--- src/rtl/srl_fifo_drain_arb.sv ---
`timescale 1ns/1ps
// srl_fifo_drain_arb
// Round-robin drain arbiter: moves beats from nreq upstream SRL FIFOs into one
// shared downstream SRL FIFO.
//
// Handshake: a beat moves in cycle t exactly when the FSM is in BURST, the
// granted upstream FIFO is not empty (EMPTY_N[sel]) and the downstream FIFO is
// not full (OUT_FULL_N). In that cycle DEQ[sel] and OUT_ENQ are both high, and
// OUT_D/OUT_EOP carry the head beat of the granted FIFO. Both strobes are
// combinational from registered state and the current flags, so FIFO flags
// are honored in the same cycle. OUT_D/OUT_EOP are meaningful only while
// OUT_ENQ is high.
//
// A grant is held for a whole packet (until a beat with EOP moves) or until
// max_burst beats have moved (max_burst=0 means no limit). Each grant is
// followed by exactly one IDLE cycle, in which the next requester is chosen
// by scanning upward from the one after the last granted index.
//
// DBG_STATE / DBG_LAST expose the FSM state and the round-robin pointer for
// checkers.
module srl_fifo_drain_arb #(
  parameter int width     = 32,
  parameter int nreq      = 4,
  parameter int max_burst = 8
) (
  input  logic                     CLK,
  input  logic                     RST_N,
  input  logic                     CLR,
  input  logic [nreq-1:0]          EN,
  input  logic [nreq-1:0]          EMPTY_N,
  input  logic [nreq-1:0]          EOP,
  input  logic [nreq*width-1:0]    D_IN,
  output logic [nreq-1:0]          DEQ,
  input  logic                     OUT_FULL_N,
  output logic                     OUT_ENQ,
  output logic [width-1:0]         OUT_D,
  output logic                     OUT_EOP,
  output logic [nreq-1:0]          GRANT,
  output logic                     BUSY,
  output logic                     DBG_STATE,
  output logic [$clog2(nreq)-1:0]  DBG_LAST
);

  localparam int sel_w  = $clog2(nreq);
  localparam int beat_w = (max_burst == 0) ? 1 : $clog2(max_burst + 1);

  // Beat count at which a limited burst ends (on a transfer).
  localparam logic [beat_w-1:0] beats_last =
    (max_burst == 0) ? '0 : beat_w'(max_burst - 1);

  typedef enum logic {
    S_IDLE  = 1'b0,
    S_BURST = 1'b1
  } state_t;

  state_t             state_q, state_d;
  logic [sel_w-1:0]   sel_q, sel_d;
  logic [sel_w-1:0]   last_q, last_d;
  logic [beat_w-1:0]  beats_q, beats_d;

  logic               clr_any;
  logic               in_burst;
  logic               xfer;
  logic               limit_hit;
  logic               burst_end;
  logic [nreq-1:0]    elig;
  logic               pick_found;
  logic [sel_w-1:0]   pick_idx;
  int                 scan_idx;
  logic [sel_w-1:0]   scan_sel;

  // Reset and clear act identically; both also squash any transfer this cycle.
  assign clr_any  = !RST_N || CLR;
  assign in_burst = (state_q == S_BURST) && !clr_any;
  assign xfer     = in_burst && EMPTY_N[sel_q] && OUT_FULL_N;

  // The limit term is tied off when bursts are unlimited.
  assign limit_hit = (max_burst != 0) && (beats_q == beats_last);
  assign burst_end = xfer && (EOP[sel_q] || limit_hit);

  // Requesters that may win the next arbitration (EN only matters here).
  assign elig = EN & EMPTY_N;

  // Round-robin scan: start just after the last granted index, wrap around,
  // take the first eligible requester.
  always_comb begin
    pick_found = 1'b0;
    pick_idx   = '0;
    scan_idx   = 0;
    scan_sel   = '0;
    for (int i = 1; i <= nreq; i++) begin
      scan_idx = (int'(last_q) + i) % nreq;
      scan_sel = sel_w'(scan_idx);
      if (!pick_found && elig[scan_sel]) begin
        pick_found = 1'b1;
        pick_idx   = scan_sel;
      end
    end
  end

  // Next-state logic for the IDLE/BURST FSM and its bookkeeping registers.
  always_comb begin
    state_d = state_q;
    sel_d   = sel_q;
    last_d  = last_q;
    beats_d = beats_q;
    case (state_q)
      S_IDLE: begin
        if (pick_found) begin
          state_d = S_BURST;
          sel_d   = pick_idx;
          beats_d = '0;
        end
      end
      S_BURST: begin
        // An empty upstream FIFO or a full downstream FIFO simply stalls the
        // burst; the grant is kept with no timeout.
        if (xfer) begin
          beats_d = beats_q + 1'b1;
          if (burst_end) begin
            state_d = S_IDLE;
            last_d  = sel_q;
          end
        end
      end
      default: begin
        state_d = S_IDLE;
      end
    endcase
  end

  // State registers with synchronous active-low reset and synchronous clear.
  // last resets to nreq-1 so that requester 0 is scanned first.
  always_ff @(posedge CLK) begin
    if (clr_any) begin
      state_q <= S_IDLE;
      sel_q   <= '0;
      last_q  <= sel_w'(nreq - 1);
      beats_q <= '0;
    end else begin
      state_q <= state_d;
      sel_q   <= sel_d;
      last_q  <= last_d;
      beats_q <= beats_d;
    end
  end

  // Strobes, grant vector and the data mux for the granted requester.
  always_comb begin
    DEQ   = '0;
    GRANT = '0;
    if (xfer) begin
      DEQ[sel_q] = 1'b1;
    end
    if (in_burst) begin
      GRANT[sel_q] = 1'b1;
    end
    OUT_ENQ = xfer;
    BUSY    = in_burst;
    OUT_D   = D_IN[int'(sel_q)*width +: width];
    OUT_EOP = EOP[sel_q];
  end

  assign DBG_STATE = (state_q == S_BURST);
  assign DBG_LAST  = last_q;

  // Structural invariants of the strobes and grant.
  a_grant_onehot0 : assert property (@(posedge CLK) disable iff (!RST_N)
    $onehot0(GRANT));
  a_deq_onehot0 : assert property (@(posedge CLK) disable iff (!RST_N)
    $onehot0(DEQ));
  a_deq_within_grant : assert property (@(posedge CLK) disable iff (!RST_N)
    (DEQ & ~GRANT) == '0);
  a_enq_matches_deq : assert property (@(posedge CLK) disable iff (!RST_N)
    OUT_ENQ == (|DEQ));

endmodule

--- config.mk ---
export PLATFORM = ihp-sg13g2
export DESIGN_NAME = srl_fifo_drain_arb
export DESIGN_NICKNAME = d
export VERILOG_FILES = /design/src/rtl/srl_fifo_drain_arb.sv
export SDC_FILE = /design/constraint.sdc
export NUM_CORES = 1
export LEC_CHECK = 0
export ABC_CLOCK_PERIOD_IN_PS = 2150
export BUFFER_PORTS_ARGS = -buffer_cell sg13g2_buf_4
export CAP_MARGIN = 20
export CORE_ASPECT_RATIO = 1.5
export CORE_MARGIN = 20
export CORE_UTILIZATION = 40
export DETAILED_ROUTE_END_ITERATION = 8
export PLACE_DENSITY = 0.95
export SETUP_SLACK_MARGIN = 0.5
export SLEW_MARGIN = 10
export SYNTH_ARGS = -nofsm -noshare
export SYNTH_HDL_FRONTEND = slang
export SYNTH_SLANG_ARGS = --single-unit
export TNS_END_PERCENT = 5
--- constraint.sdc ---
create_clock -name CLK -period 2.15 [get_ports CLK]
set_input_delay 0.215 -clock CLK [delete_from_list [all_inputs] [get_ports CLK]]
set_output_delay 0.215 -clock CLK [all_outputs]
set_load 0.02 [all_outputs]
# Word level (Yosys, flattened, before mapping)
# Cells that the tools add are included.
dict set report word_totals {
  in_bits 144
  elab_cells 70
  regBits 9
}
dict set report classes {
  n_bitwise 2
  n_addsub 5
  n_lt_le_gt_ge 6
  n_eq_ne 3
  n_shift 1
  reduce_logical 18
  muxes 31
}
# cell n
set op_table {}
lappend op_table {{indexed part select 128 x 8 -> 32 bit} 1}
lappend op_table {{2-to-1 mux 4 bit} 4}
lappend op_table {{less-than comparator 2 x 3 -> 1 bit, second input constant} 5}
lappend op_table {{2-to-1 mux 1 bit} 14}
lappend op_table {{binary-select mux 1 bit (select 2 bit)} 6}
lappend op_table {{logical AND 1 bit} 8}
lappend op_table {{2-to-1 mux 2 bit} 4}
lappend op_table {{one-hot mux 4 bit (2 select lines)} 1}
lappend op_table {{zero test 1 bit} 5}
lappend op_table {{adder 2 x 1 -> 2 bit, second input constant} 2}
lappend op_table {{adder 2 bit, second input constant} 2}
lappend op_table {{adder 4 x 1 -> 4 bit, second input constant} 1}
lappend op_table {{bitwise AND 4 bit} 1}
lappend op_table {{== test 4 x 3 -> 1 bit, second input constant} 1}
lappend op_table {{AND reduction 2 bit} 2}
lappend op_table {{AND reduction 3 bit} 1}
lappend op_table {{demux 1 bit (select 2 bit)} 1}
lappend op_table {{>= comparator 2 x 1 -> 1 bit, second input constant} 1}
lappend op_table {{logical OR 1 bit} 2}
lappend op_table {{!= test 2 x 1 -> 1 bit, second input constant} 1}
lappend op_table {{!= test 2 bit, second input constant} 1}
lappend op_table {{one-hot mux 1 bit (2 select lines)} 1}
lappend op_table {{NOT 1 bit} 1}

# Logic depth before layout (Yosys ltp)
# Gate-level depths: netlist of run 1.
dict set report depth {
  word_depth 15
  depth_mapped 8
  depth_no_buf 6
}

# Worst setup path after synthesis of run 1
# OpenSTA, ideal clock, no wires.
dict set report synth_timing {
  path_kind {input to output}
  start {input port RST_N}
  end {output port DEQ[0]}
  path_slack_ns 0.987
  path_buffers 1
  path_stages 5
  t_required_ns 1.935
  arrival_time_ns 0.948
  path_cell_list {nor2b_2 > nand2_2 > or2_1 > buf_8 > nor3_1}
}
dict set report synth_between {
  elab_chain_cells 7
}
# element line_no
set synth_lines {}
lappend synth_lines {{start: declaration} 27} ;# input logic RST_N,
lappend synth_lines {{zero test 1 bit} 73} ;# assign clr_any = !RST_N || CLR;
lappend synth_lines {{logical OR 1 bit} 73}
lappend synth_lines {{zero test 1 bit} 74} ;# assign in_burst = (state_q == S_BURST) && !clr_any;
lappend synth_lines {{logical AND 1 bit} 74}
lappend synth_lines {{logical AND 1 bit (2 in series)} 75} ;# assign xfer = in_burst && EMPTY_N[sel_q] && OUT_FULL_N;
lappend synth_lines {{2-to-1 mux 4 bit} 152} ;# if (xfer) begin
lappend synth_lines {{end: declaration} 33} ;# output logic [nreq-1:0] DEQ,
# No other way between the ends.

# Worst setup path in the final report of run 1
dict set report layout_timing {
  start {register sel_q[0]}
  end {output port OUT_D[23]}
}
dict set report layout_between {
  elab_chain_cells 1
}
# element line_no
set layout_lines {}
lappend layout_lines {{start: declaration} 57} ;# logic [sel_w-1:0] sel_q, sel_d;
lappend layout_lines {{start signal: assignment} 142} ;# sel_q <= sel_d;
lappend layout_lines {{indexed part select 128 x 8 -> 32 bit} 160} ;# OUT_D = D_IN[int'(sel_q)*width +: width];
lappend layout_lines {{end: declaration} 36} ;# output logic [width-1:0] OUT_D,
# No other way between the ends.

==> key figures, run 1 <==
Drt
  – Pre-antenna DRT Iters: 6
  – DRC Markers: 0
  – DR vias: 1,994
  – Per-cell routed wire length: 41.73 µm
  – Final ANT Viol Nets: 0
  – Starting DRT DRC Count: 145
  – Routed WL: 13,900 µm
  – Vias per inst: 5.988

Yosys
  – Area leader, netlist: mux4_1
  – Cell variety after synth: 27
  – Sequential fraction of the synthesis area: 16.88%
  – Synth area leaders: mux4_1 (48%), dfrbpq_1 (17%), buf_8 (3.6%)
  – Synth warn: 1
  – Avg Cell Area, Syn: 20.25 µm²
  – Post-synth top cells: mux4_1 (33), nor2_1 (11), dfrbpq_1 (9), nand2_1 (9), o21ai_1 (9)
  – Post-synthesis instance total: 129
  – Most numerous cell in the Yosys netlist: mux4_1
  – Synth Flop Type: dfrbpq_1
  – Synth top area share: 48.13%
  – Post-Syn Area: 0.002613 mm²
  – #FFs+latches synth: 9

Critical path
  – Startpoint types: flop
  – Worst Path Required: 1.93 ns
  – Worst EP arrival: 1.33 ns
  – Worst Setup End Kind: output pin
  – Worst Reg-to-Reg Cells: 7
  – Largest stage delay, worst path: 0.27 ns
  – R2r startpoint: sel_q[1]
  – Crit path cell chain: buf_1, buf_1, buf_1, mux4_1, buf_4
  – Most common cell on crit path: buf_1
  – Reg2Reg Capture Point: beats_q[3]
  – Crit path max fanout: 8
  – Crit. Startpoint: sel_q[0]
  – Kind of critical path: reg2out
  – Setup slack, reg-to-reg: 0.95 ns
  – Crit path max-delay cell type: dfrbpq_1

Clock tree
  – Clock-pin slew on the worst setup and hold paths: 0.04 ns
  – CTS root buf: buf_4
  – CTS tree: done
  – H-tree depth: 1
  – Later-pin clock latency in the skew report: 0.17 ns
  – Clk sink count: 9
  – Num CTS Buffers: 3
  – Clock Tree Buf Depth: 2

Min path
  – WHS Endpoint: beats_q[1]
  – Hold Startpoint: RST_N
  – Hold Path Depth: 3
  – Hold WC Path Type: in2reg

Timing
  – Fin. max-slew vios: 0
  – Fin. Hold Viols: 0
  – Final min period: 1.549 ns
  – Rel. slew slack: 83.42%
  – Max-fanout violation count: 0
  – RSZ-0062 raised after global routing: no
  – Clk_skew: 0.001402 ns
  – Final Setup Violations: 0
  – Fmax: 645.5 MHz
  – Final worst-path cycle share: 72.05%
  – Setup TNS: 0 ns
  – Slew @ Worst Pin: 0.4157 ns

Floorplan
  – Tap cells: 0
  – Die W: 106.0 µm
  – Die ar.: 0.01473 mm²
  – Core Region: 0.006214 mm²
  – Initial Util: 42.04%
  – IO Count: 190
  – Die Ht: 139.0 µm
  – Cell Rows: 25

Placed design
  – Placer Congestion: 0.7201
  – DP HPWL: 12,780 µm
  – IO buf count: 189
  – Placed Instances: 328

Finish
  – Fin cells: 333
  – ANT cells: 0
  – Fin nets: 478
  – Share of layout cells above drive strength 1: 59.46%
  – # fillers: 186
  – Layout area overhead: 105.5%

GRT
  – All-Layer GR Usage: 12.93%
  – Vias in the first global route: 2,115
  – Grt total ovfl: 0
  – Initial antenna violation count: 0
  – Largest net degree at the start of global routing: 9
  – First-pass GRT wire length: 19,020 µm

Job
  – MaxCap Viol Count: 0

Pwr
  – Power Density: 136.1 mW/mm²
  – IR drop worst, VDD: 762.9 µV
  – Leak pwr: 0.1229 µW

Outcome
  – Status: completed
==> logic make-up after synthesis <==
kind of cell | after synthesis | share of synthesized area (%)
compound gates | 19 | 7.214
buf+inv | 15 | 8.542
flops | 9 | 16.88
mux | 38 | 51.60
other cells | 1 | 0.2778
simple gates | 47 | 15.49
==> what timing repair did <==
action	CTS	global route
gates resized for setup	1	1
hold buffers	0	0
setup endpoints to repair	9	9
setup buffers	0	1
pin swaps	0	1
gates cloned	0	0
==> worst max-delay path by stage <==
| stage | endpoint | slack [ns] |
|---|---|---|
| final | OUT_D[23] | 0.60 |
| after global routing | OUT_D[23] | 0.53 |
| after CTS | DEQ[0] | 0.49 |
| after detailed placement | OUT_D[21] | 0.63 |
| after global placement | OUT_D[26] | 0.68 |
| after floorplan | DEQ[0] | 0.99 |
==> power breakdown <==
group / switching (µW) / internal, µW / total (µW)
sequential: 5.42 / 226 / 231
clock: 42.6 / 52.6 / 95.3
combinational: 147 / 257 / 404
==> cell type report <==
type                       count  area (µm²)  area share (%)
tie                            9       65.32           1.217
clock buffer                   3       43.55          0.8111
multi-input combinational    104        1941           36.16
timing repair buffer         203        2849           53.06
clock inverter                 1       5.443          0.1014
inverter                       4       21.77          0.4055
sequential                     9       442.7           8.246
==> stage by stage <==
step / power, µW / util, % / hold slack, ns / setup slack, ns / instance area (µm²)
finish: 730.6 / 86.39 / 0.2165 / 0.6008 / 5369
global route: 756.2 / 86.39 / 0.2216 / 0.5257 / 5369
CTS: 728.5 / 86.25 / 0.2139 / 0.4922 / 5360
detailed placement: 633.4 / 85.43 / 0.3041 / 0.6333 / 5309
global placement: 618.0 / 85.43 / 0.2937 / 0.6827 / 5309
floorplan: 391.0 / - / 0.2807 / 0.9871 / 2671
==> registers in the layout, indices dropped and copies added, names as in the netlist <==
register	count
beats_q	4
DBG_LAST	2
sel_q	2
DBG_STATE	1
==> routing by layer <==
layer	GRT usage (%)	wire length, µm
Metal2	32.93	7302
Metal3	19.60	5928
Metal4	0.7145	665
Metal5	0	0
==> worst max-delay path: cells and delay by family (launching register included) <==
| kind | cells | cell delay, ns |
|---|---|---|
| flip-flops | 1 | 0.27 |
| multiplexers | 1 | 0.18 |
| buffers and inverters | 4 | 0.70 |
==> cell usage in the layout (no fill, tap or decap), drive strengths merged <==
| cell type | Yosys | layout |
|---|---|---|
| buf | 11 | 206 |
| o21ai | 9 | 9 |
| and4 | 1 | 1 |
| nand4 | 1 | 1 |
| nor3 | 5 | 5 |
| a22oi | 6 | 6 |
| dfrbpq | 9 | 9 |
| or2 | 1 | 1 |
| nand2 | 10 | 10 |
| nor2b | 3 | 3 |
| a221oi | 1 | 1 |
| tiehi | 1 | 9 |
| nand3 | 4 | 4 |
| nor2 | 12 | 12 |
| nand2b | 6 | 6 |
| inv | 4 | 5 |
| mux4 | 33 | 33 |
| mux2 | 5 | 5 |
| a21oi | 3 | 3 |
| and2 | 4 | 4 |
No activity file was read; power rests on OpenSTA's default activity.
==> run 2: changes to the inputs <==
--- a/config.mk
+++ b/config.mk
@@ -5,14 +5,14 @@
 export SDC_FILE = /design/constraint.sdc
 export NUM_CORES = 1
 export LEC_CHECK = 0
-export ABC_CLOCK_PERIOD_IN_PS = 2150
+export ABC_CLOCK_PERIOD_IN_PS = 1300
 export BUFFER_PORTS_ARGS = -buffer_cell sg13g2_buf_4
 export CAP_MARGIN = 20
 export CORE_ASPECT_RATIO = 1.5
 export CORE_MARGIN = 20
-export CORE_UTILIZATION = 40
+export CORE_UTILIZATION = 34
 export DETAILED_ROUTE_END_ITERATION = 8
-export PLACE_DENSITY = 0.95
+export PLACE_DENSITY = 0.87
 export SETUP_SLACK_MARGIN = 0.5
 export SLEW_MARGIN = 10
 export SYNTH_ARGS = -nofsm -noshare
==> constraint.sdc (replaced) <==
create_clock -name CLK -period 1.3 [get_ports CLK]
set_input_delay 0.13 -clock CLK [delete_from_list [all_inputs] [get_ports CLK]]
set_output_delay 0.13 -clock CLK [all_outputs]
set_load 0.02 [all_outputs]
==> key figures, run 2 (synthesis results as in run 1) <==
Finish
  – Share of layout cells above drive strength 1: 62.68%
  – Fin cells: 343
  – Most common library cell in the layout ignoring fill and taps: buf_4
  – Top reg by flops: beats_q
  – Number of flip-flops under the largest register name: 4
  – Most frequent cells in the layout: buf_4 (192), mux4_1 (33), buf_1 (13)
  – Final instance area: 0.005585 mm²
  – Layout area overhead: 113.7%
  – # fillers: 280
  – Fin nets: 488
  – ANT cells: 0

Outcome
  – Status: completed

Timing
  – Max-fanout violation count: 0
  – Fin. Hold Viols: 0
  – Fin. max-slew vios: 0
  – RSZ-0062 raised after global routing: yes
  – Final min period: 1.217 ns
  – Fmax: 821.4 MHz
  – Clk_skew: 0.0004669 ns
  – Slew @ Worst Pin: 0.2223 ns
  – Final Setup Violations: 0
  – Rel. slew slack: 91.14%
  – Setup TNS: 0 ns
  – Final worst-path cycle share: 93.65%

Job
  – MaxCap Viol Count: 0

Placed design
  – Placer Congestion: 0.6984
  – IO buf count: 189
  – Area after DPL: 0.005349 mm²
  – DP HPWL: 11,460 µm
  – Placed Instances: 333

Floorplan
  – Tap cells: 0
  – Die Ht: 147.4 µm
  – Initial Util: 36.04%
  – Die W: 111.6 µm
  – Core Region: 0.007250 mm²
  – Die ar.: 0.01644 mm²
  – IO Count: 190
  – Cell Rows: 27

Critical path
  – Crit path max-delay cell type: dfrbpq_2
  – Crit path max fanout: 6
  – Crit path cell chain: buf_2, buf_1, buf_4, mux4_1, buf_4
  – Crit path buffers/inverters: 4
  – Kind of critical path: reg2out
  – Worst Path Required: 1.17 ns
  – Most common cell on crit path: buf_4
  – Startpoint types: flop
  – Largest stage delay, worst path: 0.24 ns
  – Worst EP arrival: 1.09 ns
  – Worst Setup End Kind: output pin
  – Crit-path leading delay family: buffers and inverters

Pwr
  – Internal cell power: 895.6 µW
  – Seq pwr share: 31.9%
  – Net Sw Frac: 25.22%
  – Clock share of power: 12.5%
  – IR drop worst, VDD: 1734 µV
  – Psw: 302.2 µW
  – Power share of the combinational group: 55.6%
  – Power Density: 214.5 mW/mm²
  – Leak pwr: 0.1743 µW

Clock tree
  – Clk sink count: 9
  – CTS root buf: buf_4
  – Later-pin clock latency in the skew report: 0.16 ns
  – Cts hold-fix bufs: 0
  – CTS tree: done
  – Num CTS Buffers: 3
  – Clock Tree Buf Depth: 2
  – Clock-pin slew on the worst setup and hold paths: 0.04 ns
  – H-tree depth: 1

GRT
  – First-pass GRT wire length: 17,830 µm
  – Vias in the first global route: 2,008
  – Largest net degree at the start of global routing: 9
  – Grt total ovfl: 0
  – All-Layer GR Usage: 10.64%
  – Initial antenna violation count: 0

Drt
  – Pre-antenna DRT Iters: 4
  – DRC Markers: 0
  – Routed WL: 12,560 µm
  – Final ANT Viol Nets: 0
  – Starting DRT DRC Count: 80
  – Per-cell routed wire length: 36.62 µm
  – Vias per inst: 5.262
  – DR vias: 1,805

Min path
  – Hold WC Path Type: in2reg
## run 2: cell count changes in the layout (fill, tap and decap cells not counted), moves of 2 or more
cell	before	now
buf_8	0	7
nor2_1	11	7
nor2_2	1	5
buf_2	2	4
## run 2: area by class of cell
type	count	area, µm²	share of cell area (%)
repair buffers	213	3039	54.42
clock inverters	1	5.443	0.09747
multi-input cells	104	1963	35.15
inverters	4	23.59	0.4224
clock buffers	3	43.55	0.7797
flip-flops and latches	9	444.5	7.960
tie cells	9	65.32	1.170
## run 2: stage by stage
stage / setup WS [ns] / power, µW / utilization (%) / hold slack, ns
after global routing: 0.03295 / 1243 / 77.03 / 0.1579
after detailed placement: 0.1003 / 1041 / 73.77 / 0.3132
after CTS: 0.08943 / 1195 / 76.28 / 0.1481
after floorplan: 0.2356 / 647.0 / - / 0.2334
after global placement: 0.1339 / 1026 / 73.77 / 0.2952
final: 0.08254 / 1198 / 77.03 / 0.1544
## run 2: path summary, 6_finish.rpt
check,from,to,slack (ns),depth (start not counted)
max reg2reg,sel_q[1],DBG_LAST[0],0.11,7
min,RST_N,beats_q[1],0.15,3
max,sel_q[1],OUT_D[27],0.08,5
min reg2reg,beats_q[3],beats_q[3],0.33,2
## run 2: what timing repair did
action / in CTS / in global routing
pin swaps: 5 / 3
gates resized for setup: 20 / 8
setup buffers: 4 / 2
endpoints found under the setup margin: 52 / 52
## run 2: power by group through the flow
stage	Sequential, µW	Combinational, µW	Clock [µW]
after global placement	386	640	0
after floorplan	383	264	0
after CTS	382	662	151
after global routing	383	700	160
final	382	667	149
after detailed placement	386	655	0
## run 2: per-layer routing
metal | vias to the layer above | track usage [%] | routed length (µm)
Metal1 | 977 | - | -
Metal2 | 787 | 26.89 | 6546
Metal3 | 41 | 16.75 | 5764
Metal4 | 0 | 0.1755 | 252
Metal5 | - | 0 | 0
## run 2: worst register-to-register path, stage delays in order (launching register included)
cell      delay, ns
dfrbpq_2       0.23
mux2_1         0.15
a22oi_1        0.10
or2_2          0.18
buf_1          0.07
buf_1          0.08
nor2_2         0.10
mux2_1         0.17
==> run 3: changes to the inputs <==
--- a/config.mk
+++ b/config.mk
@@ -5,14 +5,14 @@
 export SDC_FILE = /design/constraint.sdc
 export NUM_CORES = 1
 export LEC_CHECK = 0
-export ABC_CLOCK_PERIOD_IN_PS = 1300
+export ABC_CLOCK_PERIOD_IN_PS = 1400
 export BUFFER_PORTS_ARGS = -buffer_cell sg13g2_buf_4
 export CAP_MARGIN = 20
 export CORE_ASPECT_RATIO = 1.5
 export CORE_MARGIN = 20
-export CORE_UTILIZATION = 34
+export CORE_UTILIZATION = 37
 export DETAILED_ROUTE_END_ITERATION = 8
-export PLACE_DENSITY = 0.87
+export PLACE_DENSITY = 0.89
 export SETUP_SLACK_MARGIN = 0.5
 export SLEW_MARGIN = 10
 export SYNTH_ARGS = -nofsm -noshare
==> constraint.sdc (replaced) <==
create_clock -name CLK -period 1.4 [get_ports CLK]
set_input_delay 0.14 -clock CLK [delete_from_list [all_inputs] [get_ports CLK]]
set_output_delay 0.14 -clock CLK [all_outputs]
set_load 0.02 [all_outputs]
==> key figures, run 3 (synthesis results as in run 1) <==
Floorplan
  – Cell Rows: 26
  – IO Count: 190
  – Die W: 108.6 µm
  – Initial Util: 39.00%
  – Tap cells: 0
  – Die Ht: 142.9 µm
  – Core Region: 0.006699 mm²
  – Die ar.: 0.01552 mm²

Critical path
  – Kind of critical path: reg2reg
  – Crit path cell chain: mux2_1, a22oi_1, or2_1, buf_2, buf_1, nor2_2, mux2_1
  – Worst Reg-to-Reg Cells: 7
  – Worst Path Required: 1.45 ns
  – Startpoint types: flop
  – Worst Setup End Kind: flop
  – Largest stage delay, worst path: 0.21 ns
  – Crit path max-delay cell type: dfrbpq_2
  – Most common cell on crit path: mux2_1
  – Setup slack, reg-to-reg: 0.20 ns
  – Worst EP arrival: 1.25 ns
  – Crit path max fanout: 5
  – Reg2Reg Capture Point: DBG_LAST[0]
  – R2r startpoint: sel_q[1]

Placed design
  – IO buf count: 189
  – Placer Congestion: 0.6942
  – Placed Instances: 330
  – DP HPWL: 12,370 µm

Timing
  – Final worst-path cycle share: 85.51%
  – Slew @ Worst Pin: 0.2543 ns
  – Fmax: 835.3 MHz
  – Rel. slew slack: 89.86%
  – Final min period: 1.197 ns
  – Clk_skew: 0.005758 ns
  – Setup TNS: 0 ns
  – Fin. max-slew vios: 0
  – Max-fanout violation count: 0
  – Fin. Hold Viols: 0
  – Final Setup Violations: 0
  – RSZ-0062 raised after global routing: yes

GRT
  – Initial antenna violation count: 0
  – First-pass GRT wire length: 19,450 µm
  – Largest net degree at the start of global routing: 9
  – All-Layer GR Usage: 12.30%
  – Grt total ovfl: 0
  – Vias in the first global route: 2,158

Pwr
  – IR drop worst, VDD: 1879 µV
  – Leak pwr: 0.1408 µW
  – Power Density: 204.9 mW/mm²

Drt
  – Routed WL: 13,620 µm
  – Vias per inst: 5.880
  – Final ANT Viol Nets: 0
  – Starting DRT DRC Count: 119
  – DRC Markers: 0
  – DR vias: 2,005
  – Per-cell routed wire length: 39.95 µm
  – Pre-antenna DRT Iters: 4

Finish
  – Number of flip-flops under the largest register name: 4
  – Fin nets: 486
  – Layout area overhead: 110.1%
  – Most common library cell in the layout ignoring fill and taps: buf_4
  – Post-layout util: 81.96%
  – Fin cells: 341
  – ANT cells: 0
  – Top reg by flops: beats_q
  – Share of layout cells above drive strength 1: 61.29%
  – Most frequent cells in the layout: buf_4 (196), mux4_1 (33), buf_1 (12)

Min path
  – WHS Endpoint: beats_q[1]
  – Hold WC Path Type: in2reg
  – Hold Startpoint: RST_N
  – Hold Path Depth: 3

Clock tree
  – CTS tree: done
  – Clk sink count: 9
  – Clock-pin slew on the worst setup and hold paths: 0.04 ns
  – Later-pin clock latency in the skew report: 0.17 ns
  – CTS root buf: buf_4
  – Clock Tree Buf Depth: 2
  – H-tree depth: 1
  – Num CTS Buffers: 3

Job
  – MaxCap Viol Count: 0

Outcome
  – Status: completed
## run 3: cell types whose count changed in the layout (fill, tap and decap cells not counted)
cell / before / now
buf_1: 13 / 12
buf_2: 4 / 5
buf_4: 192 / 196
buf_8: 7 / 1
inv_1: 4 / 5
inv_2: 1 / 0
nand2b_1: 5 / 6
nand2b_2: 1 / 0
nor2_1: 7 / 10
nor2_2: 5 / 2
nor3_1: 5 / 4
nor3_2: 0 / 1
or2_1: 0 / 1
or2_2: 1 / 0
## run 3: repair_timing
item / CTS / global route
pin swaps: 2 / 3
cloned: 0 / 0
gates resized for setup: 15 / 0
setup buffers: 6 / 1
setup endpoints to repair: 52 / 52
hold buffers: 0 / 0
## run 3: how the worst max path moves through the flow
| stage | depth (start not counted) | endpoint | from |
|---|---|---|---|
| 2_1_floorplan | 7 | DBG_LAST[1] | sel_q[1] |
| 3_3_place_gp | 6 | DEQ[2] | sel_q[1] |
| 3_5_place_dp | 4 | OUT_D[16] | sel_q[1] |
| 4_1_cts | 6 | DEQ[0] | sel_q[1] |
| 5_1_grt | 6 | DEQ[0] | sel_q[1] |
| 6_report | 7 | DBG_LAST[0] | sel_q[1] |
## run 3: worst max-delay path: cells and delay by family, from the launching register on
kind / cells / cell delay [ns]
muxes: 2 / 0.32
and+or+nand+nor: 2 / 0.27
DFF: 1 / 0.21
buffers and inverters: 2 / 0.20
AOI/OAI and AO/OA: 1 / 0.09
## run 3: area by class of cell
| type | instances | area (µm²) |
|---|---|---|
| Timing Repair Buffer | 211 | 2957 |
| Multi-Input combinational cell | 104 | 1952 |
| Fill cell | 253 | 1208 |
| Sequential cell | 9 | 444.5 |
| Tie cell | 9 | 65.32 |
| Clock buffer | 3 | 43.55 |
| Inverter | 4 | 21.77 |
| Clock inverter | 1 | 5.443 |
## run 3: stage by stage
stage	total power, µW	hold slack [ns]	area, µm²	setup slack (ns)
2_1_floorplan	601.9	0.2434	2689	0.3343
3_3_place_gp	951.9	0.2915	5333	0.2041
3_5_place_dp	972.8	0.3064	5333	0.1392
4_1_cts	1123	0.1468	5483	0.2112
5_1_grt	1169	0.1404	5490	0.1370
6_report	1125	0.1474	5490	0.2029
## run 3: report_power, final
| part | switching [µW] | internal, µW | total [µW] |
|---|---|---|---|
| clock | 64.5 | 80.8 | 145 |
| sequential | 6.55 | 347 | 354 |
| combinational | 226 | 400 | 626 |
| total | 297 | 828 | 1130 |
## run 3: routing by layer
metal	global-route usage (%)	vias to the layer above	wire length, µm
Metal5	0	-	0
Metal4	0.4845	0	676
Metal3	19.07	86	6170
Metal2	31.62	942	6777
Metal1	-	977	-
